`config.mk`:
```
export PLATFORM = ihp-sg13g2
export DESIGN_NAME = alu_sequencer
export DESIGN_NICKNAME = d
export VERILOG_FILES = /design/src/rtl/alu_sequencer.sv
export SDC_FILE = /design/constraint.sdc
export NUM_CORES = 1
export LEC_CHECK = 0
export CORE_MARGIN = 35
export CORE_UTILIZATION = 60
export CTS_CLUSTER_SIZE = 5
export DETAILED_ROUTE_END_ITERATION = 10
export DONT_BUFFER_PORTS = 1
export PLACE_DENSITY = 0.9
export SLEW_MARGIN = 5
export SYNTH_ARGS = -nofsm -noshare
export SYNTH_HDL_FRONTEND = slang
export SYNTH_SLANG_ARGS = --single-unit
```
`constraint.sdc`:
```
create_clock -name clk -period 1.75 [get_ports clk]
set_input_delay 0 -clock clk [delete_from_list [all_inputs] [get_ports clk]]
set_output_delay 0 -clock clk [all_outputs]
set_load 0.01 [all_outputs]
```
`src/rtl/alu_sequencer.sv`:
```
// alu_sequencer: multi-cycle control sequencer that drives the 16-bit add/sub/xor ALU.
// Define ALU_SEQ_OVF_EN to build the sticky signed-overflow flag; otherwise ovf is tied low.
module alu_sequencer (
  input  logic        clk,
  input  logic        rst,
  input  logic        in_valid,
  output logic        in_ready,
  input  logic [2:0]  in_op,
  input  logic [15:0] in_a,
  input  logic [15:0] in_b,
  input  logic [15:0] alu_out,
  output logic [15:0] a_out,
  output logic [15:0] b_out,
  output logic        a_enable,
  output logic        acc_enable,
  output logic        addsub,
  output logic        xor_ctrl,
  output logic        done,
  output logic [15:0] op_count,
  output logic        ovf
);

  typedef enum logic [1:0] {
    IDLE   = 2'd0,
    LOAD_A = 2'd1,
    EXEC   = 2'd2,
    DONE   = 2'd3
  } state_t;

  localparam logic [2:0] OP_NOP    = 3'd0;
  localparam logic [2:0] OP_ADD    = 3'd1;
  localparam logic [2:0] OP_SUB    = 3'd2;
  localparam logic [2:0] OP_XOR    = 3'd3;
  localparam logic [2:0] OP_ADDACC = 3'd4;
  localparam logic [2:0] OP_SUBACC = 3'd5;
  localparam logic [2:0] OP_XORACC = 3'd6;
  localparam logic [2:0] OP_CLR    = 3'd7;

  state_t      state_q, state_d;
  logic [2:0]  op_q, op_d;
  logic [15:0] b_cap_q, b_cap_d;
  logic [15:0] a_out_q, a_out_d;
  logic [15:0] b_out_q, b_out_d;
  logic [15:0] op_count_q, op_count_d;
  logic        in_ready_q, in_ready_d;
  logic        a_enable_q, a_enable_d;
  logic        acc_enable_q, acc_enable_d;
  logic        addsub_q, addsub_d;
  logic        xor_ctrl_q, xor_ctrl_d;
  logic        done_q, done_d;
  logic        accept;

  function automatic logic is_sub(input logic [2:0] op);
    return (op == OP_SUB) || (op == OP_SUBACC);
  endfunction

  function automatic logic is_xor(input logic [2:0] op);
    return (op == OP_XOR) || (op == OP_XORACC);
  endfunction

  // The accumulator only moves on acc_enable in EXEC, so alu_out captured at the
  // accept edge equals what the ALU presents during LOAD_A.
  always_comb begin
    accept       = in_valid && in_ready_q;
    state_d      = state_q;
    op_d         = op_q;
    b_cap_d      = b_cap_q;
    a_out_d      = a_out_q;
    b_out_d      = b_out_q;
    op_count_d   = op_count_q;
    a_enable_d   = 1'b0;
    acc_enable_d = 1'b0;
    addsub_d     = 1'b0;
    xor_ctrl_d   = 1'b0;
    done_d       = 1'b0;

    case (state_q)
      IDLE, DONE: begin
        state_d = IDLE;
        if (accept) begin
          op_d    = in_op;
          b_cap_d = in_b;
          if (in_op == OP_NOP) begin
            state_d = DONE;
            done_d  = 1'b1;
          end else begin
            state_d    = LOAD_A;
            a_enable_d = 1'b1;
            case (in_op)
              OP_ADD, OP_SUB, OP_XOR:          a_out_d = in_a;
              OP_ADDACC, OP_SUBACC, OP_XORACC: a_out_d = alu_out;
              default:                         a_out_d = 16'h0000;
            endcase
          end
        end
      end
      LOAD_A: begin
        state_d      = EXEC;
        acc_enable_d = 1'b1;
        b_out_d      = (op_q == OP_CLR) ? 16'h0000 : b_cap_q;
        addsub_d     = is_sub(op_q);
        xor_ctrl_d   = is_xor(op_q);
      end
      EXEC: begin
        state_d    = DONE;
        done_d     = 1'b1;
        op_count_d = op_count_q + 16'd1;
      end
      default: state_d = IDLE;
    endcase

    in_ready_d = (state_d == IDLE) || (state_d == DONE);
  end

  always_ff @(posedge clk or posedge rst) begin
    if (rst) begin
      state_q      <= IDLE;
      op_q         <= OP_NOP;
      b_cap_q      <= 16'h0000;
      a_out_q      <= 16'h0000;
      b_out_q      <= 16'h0000;
      op_count_q   <= 16'h0000;
      in_ready_q   <= 1'b1;
      a_enable_q   <= 1'b0;
      acc_enable_q <= 1'b0;
      addsub_q     <= 1'b0;
      xor_ctrl_q   <= 1'b0;
      done_q       <= 1'b0;
    end else begin
      state_q      <= state_d;
      op_q         <= op_d;
      b_cap_q      <= b_cap_d;
      a_out_q      <= a_out_d;
      b_out_q      <= b_out_d;
      op_count_q   <= op_count_d;
      in_ready_q   <= in_ready_d;
      a_enable_q   <= a_enable_d;
      acc_enable_q <= acc_enable_d;
      addsub_q     <= addsub_d;
      xor_ctrl_q   <= xor_ctrl_d;
      done_q       <= done_d;
    end
  end

`ifdef ALU_SEQ_OVF_EN
  logic ovf_q, ovf_d;

  function automatic logic is_add(input logic [2:0] op);
    return (op == OP_ADD) || (op == OP_ADDACC);
  endfunction

  // a_out/b_out still hold the operands in DONE, so no separate shadow is needed.
  always_comb begin
    ovf_d = ovf_q;
    if ((state_q == EXEC) && (op_q == OP_CLR)) begin
      ovf_d = 1'b0;
    end else if (state_q == DONE) begin
      if (is_add(op_q) && (a_out_q[15] == b_out_q[15]) && (alu_out[15] != a_out_q[15]))
        ovf_d = 1'b1;
      if (is_sub(op_q) && (a_out_q[15] != b_out_q[15]) && (alu_out[15] != a_out_q[15]))
        ovf_d = 1'b1;
    end
  end

  always_ff @(posedge clk or posedge rst) begin
    if (rst) ovf_q <= 1'b0;
    else     ovf_q <= ovf_d;
  end

  assign ovf = ovf_q;
`else
  assign ovf = 1'b0;
`endif

  assign in_ready   = in_ready_q;
  assign a_out      = a_out_q;
  assign b_out      = b_out_q;
  assign a_enable   = a_enable_q;
  assign acc_enable = acc_enable_q;
  assign addsub     = addsub_q;
  assign xor_ctrl   = xor_ctrl_q;
  assign done       = done_q;
  assign op_count   = op_count_q;

endmodule

```
==> metrics, run 1 <==
Metal4 wire length=a little under 500 um; RSZ-0062 raised after global routing=false; Slew @ Worst Pin=0.2321 ns; Hold WC Path Type=in2reg; Max clock buf depth=2; initial antenna violation count=0; multi-input combinational cell area=0.001972 sq mm; Well Taps=0; vias in the first global route=2,523; max-fanout violation count=1; Clk Tree Root Cell=buf_4; syn nets=around 340; Post-Synthesis Cells=290; Num CTS Buffers=17; Overall Global Routing Usage=6.524%; Vias=2,494; first-pass GRT wire length=20,280 um; IO Pins=109; # diodes=0; clock-pin slew on the worst setup and hold paths=roughly 0.030 ns; H-Tree Depth=4; yosys warns=1; Crit Path Class=reg2reg; largest net degree at the start of global routing=17; Metal3 wire len=~6300 um; share of the yosys chip area belonging to registers=61.84%; total gr overflow=0; Pre-Repair DR Iteration Count=5; max-cap viol count=0; Hold Vio Cnt, Final=0; Remaining DRCs=0; Site Rows=25; CP required=roughly 2.0 ns; die span in y=169.5 um; initial core utilization=63.29%; Post-DP HPWL=around 10,000 um; ys flop type=dfrbpq_1; Fin Setup TNS=0 ns; Seq. cell area=0.003674 sq mm; top-count cell post-synth=dfrbpq_1; via/cell ratio=around 6.4; Routed Metal2 length=7176 um; CP endpoint kind=register; clock latency on the worst-skew pair=roughly 0.33 ns; Wirelength per Cell=36.06 um; Synth-to-Final Area Change=23.91%; Critical Path Source Type=register; violated checks=max-fanout violations; # port buffers=0; synthesized area=0.005942 sq mm; Initial DRC Count=140; status=finished, violations left; share of layout cells above drive strength 1=6.977%; clk_skew=0.003026 ns; Final Setup Violations=0; CTS sink count=75; CTS tree=done; PwrDens=877.1 mW/mm^2; highest clock rate=662.0 MHz; Rel. slew slack=90.74%; Hold WS=about 0.14 ns; ANT nets after route=0; worst path arrival time=1.72 ns; Post-CTS Repair Setup Buffers=0; Synth Area per Inst=about 20 sq um; Final min period=1.511 ns; P_leak=around 0.20 uW; RePlAce Congestion=roughly 0.57; final WL=approximately 14,000 um; area share of the largest cell type after synthesis=61.84%; Final period util=86.32%; Yosys reg bits=75; die area=about 0.029 sq mm; Synth area leader=dfrbpq_1; nets=438; Slew Viols, Final=0; Worst VDD drop=a little over 10 mV; crit-path max FO=8; core area=0.009390 sq mm; Area contributors post-synth=dfrbpq_1 62%, mux2_1 5.2%, a221oi_1 3.9%; Yosys cell types=31; Filler Cell Count=~320; synth cell count leaders=75 x dfrbpq_1, 25 x nand2_1, 21 x inv_1; die span in x=~170 um
==> critical path, stage by stage (launching register included) <==
cell           delay, ns
dfrbpq_1            0.22
xnor2_1             0.19
nand3b_1            0.14
buf_1               0.18
o21ai_1             0.13
a221oi_1            0.10
dlygate4sd3_1       0.42
==> per-stage QoR <==
| stage | worst slack [ns] | total power, uW | std cells | utilization (%) | area (sq um) |
|---|---|---|---|---|---|
| 2_1_floorplan | 0.2377 | 4628 | 290 | - | 5942 |
| 3_3_place_gp | 0.5434 | 4887 | 307 | 63.86 | 5997 |
| 3_5_place_dp | 0.4935 | 4961 | 307 | 63.86 | 5997 |
| 4_1_cts | 0.2626 | 6459 | 387 | 78.42 | 7363 |
| 5_1_grt | 0.08551 | 6791 | 387 | 78.42 | 7363 |
| 6_report | 0.2393 | 6458 | 387 | 78.42 | 7363 |
==> power by group <==
group / switching [uW] / total, uW / internal [uW]
sequential: 502 / 3840 / 3340
combinational: 599 / 1480 / 881
clock: 442 / 1140 / 696
==> sequential cells by signal, summed over array words and instances, names as in the netlist <==
signal / cells
a_out: 16
b_cap_q: 16
b_out: 16
op_count: 16
op_q: 3
state_q: 2
a_enable: 1
acc_enable: 1
addsub: 1
done: 1
in_ready: 1
xor_ctrl: 1
==> kinds of logic (layout without fill, tap and decap cells) <==
family / after synthesis / count (layout) / share of synthesized area, %
buf+inv: 35 / 132 / 4.855
flops: 75 / 75 / 61.84
simple gates: 90 / 90 / 13.25
compound gates: 54 / 54 / 10.34
xor+xnor: 18 / 18 / 4.397
mux: 17 / 17 / 5.191
other cells: 1 / 1 / 0.1221
==> final timing paths <==
path | from | to | slack, ns | depth (start not counted)
worst max register to register | state_q[1] | a_out[7] | 0.24 | 6
worst min-delay path | in_op[2] | op_q[2] | 0.14 | 4
max in group asynchronous | rst | op_count[9] | 0.90 | 4
worst max-delay path | state_q[1] | a_out[7] | 0.24 | 6
min in group asynchronous | rst | b_out[7] | 0.32 | 2
worst min register to register | b_cap_q[14] | b_out[14] | 0.31 | 2
==> layout make-up <==
| cell class | count | area share, % |
|---|---|---|
| multi-input combinational | 179 | 26.79 |
| inverter | 21 | 1.552 |
| clock buffer | 17 | 5.323 |
| clock inverter | 5 | 0.3696 |
| sequential | 75 | 49.90 |
| timing repair buffer | 89 | 15.97 |
| tie | 1 | 0.09857 |
==> cell usage in the layout (no fill, tap or decap) <==
cell	count
dfrbpq_1	75
dlygate4sd3_1	58
buf_1	29
inv_1	26
nand2_1	25
nor2_1	20
nand2b_1	19
mux2_1	17
o21ai_1	17
a22oi_1	16
a221oi_1	16
buf_8	16
xnor2_1	15
nand3_1	5
nand4_1	5
and2_1	3
xor2_1	3
nor3_1	3
a21oi_1	3
nor2_2	2
nand3b_1	2
buf_2	2
nor2b_2	1
nand2_2	1
a21o_1	1
nor2b_1	1
nor3_2	1
or4_2	1
nor4_2	1
a21oi_2	1
tielo	1
buf_4	1
==> per-layer routing <==
layer | track usage, % | part of all wire [%]
Metal5 | 0 | 0
Metal3 | 10.51 | 45
Metal4 | 0.1689 | 3.5
Metal2 | 16.00 | 51
==> what timing repair did <==
item / in CTS / in global routing
hold buffers: 58 / 0
hold endpoints to repair: 41 / 0
resized for setup: 0 / 0
endpoints found under the setup margin: 0 / 0
(Power assumes the default switching activity.)
==> inputs of run 2 (changes only) <==
- ABC_AREA: not set -> 1
- clock period: 1.75 -> 1.8 ns (I/O delays scaled with it)
==> run 2 against run 1 <==
Net effect:
- the flow still finishes with violations (max-fanout violations)
- critical path depth increased by 2
- total power decreased by 11%
- final cell count decreased by 2.3%
- utilization increased by 2.7 points
- worst setup slack improved by 0.21 ns
==> metrics, run 2 <==
Post-DP Area=0.005768 sq mm; Hold Startpoint=in_b[2]; nets=429; Site Rows=24; CP max stage delay=roughly 0.38 ns; Crit-path slowest cell=dlygate4sd3_1; Hold Vio Cnt, Final=0; Final Setup Violations=0; CP required=2.01 ns; Clk Tree Root Cell=buf_4; Num CTS Buffers=17; r2r worst-path depth=8; Filler Cell Count=272; Synth-to-Final Area Change=25.81%; status=finished, violations left; WHS Path Cells=2; core area=between 0.008 and 0.009 sq mm; top-count cell post-synth=dfrbpq_1; synthesized area=0.005645 sq mm; ys flop type=dfrbpq_1; max-fanout violation count=1; yosys warns=1; synth cell count leaders=75 x dfrbpq_1, 29 x inv_1, 23 x a21oi_1; final WL=around 14,000 um; syn nets=approximately 340; share of layout cells above drive strength 1=~7.9%; Overall Global Routing Usage=6.470%; Synth Area per Inst=between 20 and 25 sq um; Max clock buf depth=2; # port buffers=0; initial core utilization=64.49%; Wirelength per Cell=36.18 um; Post-CTS Repair Setup Buffers=0; die span in x=167.0 um; CP endpoint kind=register; Final period util=approximately three quarters; CTS tree=done; Yosys reg bits=75; PwrDens=813.2 mW/mm^2; final cell count without fillers=378; max-cap viol count=0; CTS sink count=75; R2R setup slack=0.45 ns; worst path arrival time=roughly 1.6 ns; Remaining DRCs=0; Tot Pwr=around 5800 uW; Area contributors post-synth=dfrbpq_1 65%, mux2_1 5.1%, a21oi_1 3.7%; commonest non-fill, non-tap cell in the layout=dfrbpq_1; Final min period=1.347 ns; Slew Viols, Final=0; die span in y=167.0 um; die area=0.02789 sq mm; via/cell ratio=6.317; Worst VDD drop=8.846 mV; Initial DRC Count=196; RSZ-0062 raised after global routing=false; Yosys cell types=25; Hold EP=b_cap_q[2]; ANT nets after route=0; Pre-Repair DR Iteration Count=4; post-placement cell count=300; Vias=2,388; share of the yosys chip area belonging to registers=65.10%; Top delay family on crit path=buffers and inverters; clock-pin slew on the worst setup and hold paths=0.03 ns; crit-path max FO=8; r2r startpoint=in_ready; clock latency on the worst-skew pair=between 0.3 and 0.4 ns; Well Taps=0; RePlAce Congestion=0.5705; Post-Synthesis Cells=282; # diodes=0; Critical Path Source Type=register; H-Tree Depth=4; first-pass GRT wire length=19,590 um; Hold WS=0.1725 ns; area share of the largest cell type after synthesis=65.10%; initial antenna violation count=0; final instance area=0.007102 sq mm; commonest cells after routing, fill and taps aside=75 x dfrbpq_1, 56 x dlygate4sd3_1, 34 x inv_1; violated checks=max-fanout violations; Fin Setup TNS=0 ns; IO Pins=roughly 110; Rel. slew slack=approximately nine tenths; Post-DP HPWL=9877 um; vias in the first global route=between 2,000 and 2,500; P_leak=0.1733 uW; CP cell instances=inv_1 -> nand2_1 -> inv_1 -> nand2_2 -> buf_1 -> nand2_1 -> o21ai_1 -> dlygate4sd3_1; Slew @ Worst Pin=0.2529 ns; clk_skew=0.007955 ns; largest net degree at the start of global routing=17; CP Buf/Inv Count=4; total gr overflow=0; Hold WC Path Type=in2reg; highest clock rate=between 700 and 800 MHz; Synth area leader=dfrbpq_1; worst reg2reg path endpoint=op_q[0]; Crit Path Class=reg2reg
[run 2: changes by cell type after synthesis, moves of 4 or more]
cell / delta
a221oi_1: -16
nand2b_1: -19
inv_1: +8
a21oi_1: +20
buf_2: +4
nand4_1: -4
xnor2_1: -8
nand3_1: +16
nand2_1: -9
o21ai_1: +4
[run 2: repair_timing]
item,in CTS,in global routing
gates resized for setup,0,0
endpoints found under the hold margin,41,0
hold buffers,56,0
[run 2: cells by family after synthesis]
| group | share of synthesized area, % |
|---|---|
| AO/OA/AOI/OAI | 10.15 |
| XOR/XNOR | 3.343 |
| buffers and inverters | 4.758 |
| flip-flops | 65.10 |
| multiplexers | 5.144 |
| other | 0.1286 |
| AND/OR/NAND/NOR | 11.38 |
[run 2: report_power, final]
group          switching [uW]  internal, uW  total (uW)
sequential                437          3220        3660
clock                     417           676        1090
combinational             521           505        1030
total                    1370          4400        5770
[run 2: how the worst max path moves through the flow]
| stage | startpoint | to | slack (ns) | cells after the start |
|---|---|---|---|---|
| 6_report | in_ready | op_q[0] | 0.45 | 8 |
| 5_1_grt | in_ready | a_out[10] | 0.32 | 9 |
| 4_1_cts | in_ready | op_q[0] | 0.45 | 8 |
| 3_5_place_dp | in_ready | a_out[8] | 0.52 | 9 |
| 3_3_place_gp | in_ready | a_out[9] | 0.61 | 9 |
| 2_1_floorplan | rst | a_enable | 0.29 | 1 |
[run 2: layer usage]
layer,GRT usage (%),routed length [um],vias to the layer above
Metal5,0,9,-
Metal4,0,509,5
Metal3,10.22,5974,70
Metal2,16.29,7183,1110
Metal1,-,-,1203
[run 2: cell type report]
class	instances	area, sq um	share of cell area, %
Tie cell	1	7.258	0.1022
Timing Repair Buffer	86	1134	15.97
Inverter	31	172.4	2.427
Clock inverter	5	27.22	0.3832
Sequential cell	75	3674	51.74
Clock buffer	17	391.9	5.519
Multi-Input combinational cell	163	1695	23.86
[run 2: metrics by stage]
| step | setup slack (ns) | util (%) |
|---|---|---|
| global route | 0.3192 | 81.14 |
| floorplan | 0.2877 | - |
| global placement | 0.6080 | 65.90 |
| CTS | 0.4477 | 81.14 |
| finish | 0.4529 | 81.14 |
| detailed placement | 0.5206 | 65.90 |
==> inputs of run 3 (changes only) <==
- CORE_UTILIZATION: 60 -> 54
- PLACE_DENSITY: 0.9 -> 0.86
- clock period: 1.8 -> 1.2 ns (I/O delays scaled with it)
==> run 3 against run 2 <==
Net effect:
- the flow finishes with violations (max-fanout violations, negative setup slack)
- worst setup slack worse by 0.46 ns
- largest cell class unchanged
- sequential power is 48% higher
- final cell count is 4.2% higher
- final area is 2.3% higher
- critical path type is now in2reg
- highest routed layer is now Metal4
- clock skew is 0.0046 ns lower
- clock-buffer cell count stayed put
- flip-flop and latch count stayed put
==> metrics, run 3 (synthesis gave the netlist of run 2 again) <==
Num CTS Buffers=17; H-Tree Depth=4; commonest cells after routing, fill and taps aside=72 x dfrbpq_1, 53 x dlygate4sd3_1, 35 x buf_1; Fin Setup TNS=-0.002772 ns; final WL=13,580 um; Rel. slew slack=90.96%; P_leak=around 0.23 uW; Critical Path Source Type=input port; fin util=72.62%; RSZ-0062 raised after global routing=true; share of layout cells above drive strength 1=12.94%; CP most frequent cell=dlygate4sd3_1; total gr overflow=0; highest clock rate=around 830 MHz; CP max stage delay=between 0.4 and 0.5 ns; commonest non-fill, non-tap cell in the layout=dfrbpq_1; Crit-path slowest cell=dlygate4sd3_1; initial core utilization=56.44%; Int Pwr=6627 uW; Slew Viols, Final=0; Site Rows=26; clk_skew=between 0.003 and 0.004 ns; Final period util=100.2%; core area=0.01000 sq mm; Worst VDD drop=approximately 13 mV; Post-DP HPWL=9860 um; CP required=1.40 ns; Pre-Repair DR Iteration Count=4; CTS sink count=75; Crit Path Class=in2reg; # diodes=0; CP cell instances=dlygate4sd3_1 -> inv_1 -> a21oi_2 -> buf_2 -> a22oi_1 -> dlygate4sd3_1 -> a21oi_1; Hold Vio Cnt, Final=0; die span in x=around 170 um; die area=0.02967 sq mm; initial antenna violation count=0; Comb pwr share=18.9%; PwrDens=about 1200 mW/mm^2; Hold WC Path Type=in2reg; Wirelength per Cell=34.46 um; # port buffers=0; Well Taps=0; max-cap viol count=0; largest net degree at the start of global routing=17; IO Pins=109; first-pass GRT wire length=19,170 um; Slew @ Worst Pin=0.2267 ns; sw power=about 2100 uW; Metal3 GRT Util=9.600%; nets=445; status=finished, violations left; max-fanout violation count=1; clock power share=between 10% and 20%; Metal2 usage=15.51%; Tot Pwr=8691 uW; Post-DP Area=0.005882 sq mm; CTS tree=done; Max clock buf depth=2; Clk Tree Root Cell=buf_4; via/cell ratio=6.074; clock latency on the worst-skew pair=0.33 ns; violated checks=max-fanout violations, negative setup slack; Final Setup Violations=1; PnR worst setup slack=-0.002772 ns; clock-pin slew on the worst setup and hold paths=approximately 0.030 ns; CP endpoint kind=register; Final min period=1.203 ns; crit-path max FO=8; Initial DRC Count=172; Metal4 Use GR=0%; RePlAce Congestion=0.5940; Sw Ratio=approximately a quarter; final instance area=0.007263 sq mm; ANT nets after route=0; Remaining DRCs=0; die span in y=172.2 um; worst path arrival time=1.40 ns; Synth-to-Final Area Change=28.67%; GRT busiest layer=Metal2; vias in the first global route=2,475; Overall Global Routing Usage=6.121%; Vias=roughly 2,400; sequential power share=between 60% and 70%
run 3: cell count changes in the layout (fill, tap and decap cells not counted), moves of 3 or more:
cell and change:
dlygate4sd3_1 -3, buf_4 +3, dfrbpq_1 -3, dfrbpq_2 +3, buf_2 +10, buf_1 +6
run 3: layout make-up:
| class | count | area (sq um) |
|---|---|---|
| flip-flops and latches | 75 | 3680 |
| fillers | 412 | 2738 |
| multi-input cells | 163 | 1720 |
| repair buffers | 102 | 1263 |
| clock buffers | 17 | 391.9 |
| inverters | 31 | 174.2 |
| clock inverters | 5 | 27.22 |
| tie cells | 1 | 7.258 |
run 3: worst max-delay path, delay by kind of cell:
family | cells | cell delay (ns)
buf+inv | 4 | 1.08
compound gates | 3 | 0.32
run 3: per-layer routing:
metal,vias to the layer above,wire [um]
Metal5,-,0
Metal4,0,282
Metal3,48,5816
Metal2,1112,7479
Metal1,1233,-
run 3: through the flow:
step	instances	hold slack (ns)	setup WS, ns
final	394	0.1680	-0.002772
after global routing	394	0.1499	-0.05553
after CTS	389	0.1621	0.02197
after detailed placement	314	0.1348	0.06838
after global placement	314	0.1331	0.1142
after floorplan	282	0.1223	0.1374
run 3: final timing paths:
kind | startpoint | to | slack (ns) | cells after the start
hold reg to reg | b_cap_q[11] | b_out[11] | 0.29 | 2
setup reg to reg | state_q[1] | a_out[9] | 0.04 | 10
setup / recovery | in_op[1] | a_out[11] | -0.003 | 7
min in group asynchronous | rst | a_out[14] | 0.28 | 2
hold / removal | in_b[5] | b_cap_q[5] | 0.17 | 2
max in group asynchronous | rst | b_cap_q[3] | 0.45 | 4
run 3: repair_timing:
item	CTS	global route
hold buffers	53	0
gates resized for setup	0	17
endpoints found under the hold margin	44	0
setup endpoints to repair	0	22
setup buffers	0	5
run 3: power by group through the flow:
stage | clock network [uW] | logic, uW | registers (uW)
3_5_place_dp | 0 | 1430 | 5460
6_report | 1640 | 1640 | 5410
2_1_floorplan | 0 | 1030 | 5270
3_3_place_gp | 0 | 1360 | 5430
5_1_grt | 1770 | 1830 | 5510
4_1_cts | 1670 | 1570 | 5430
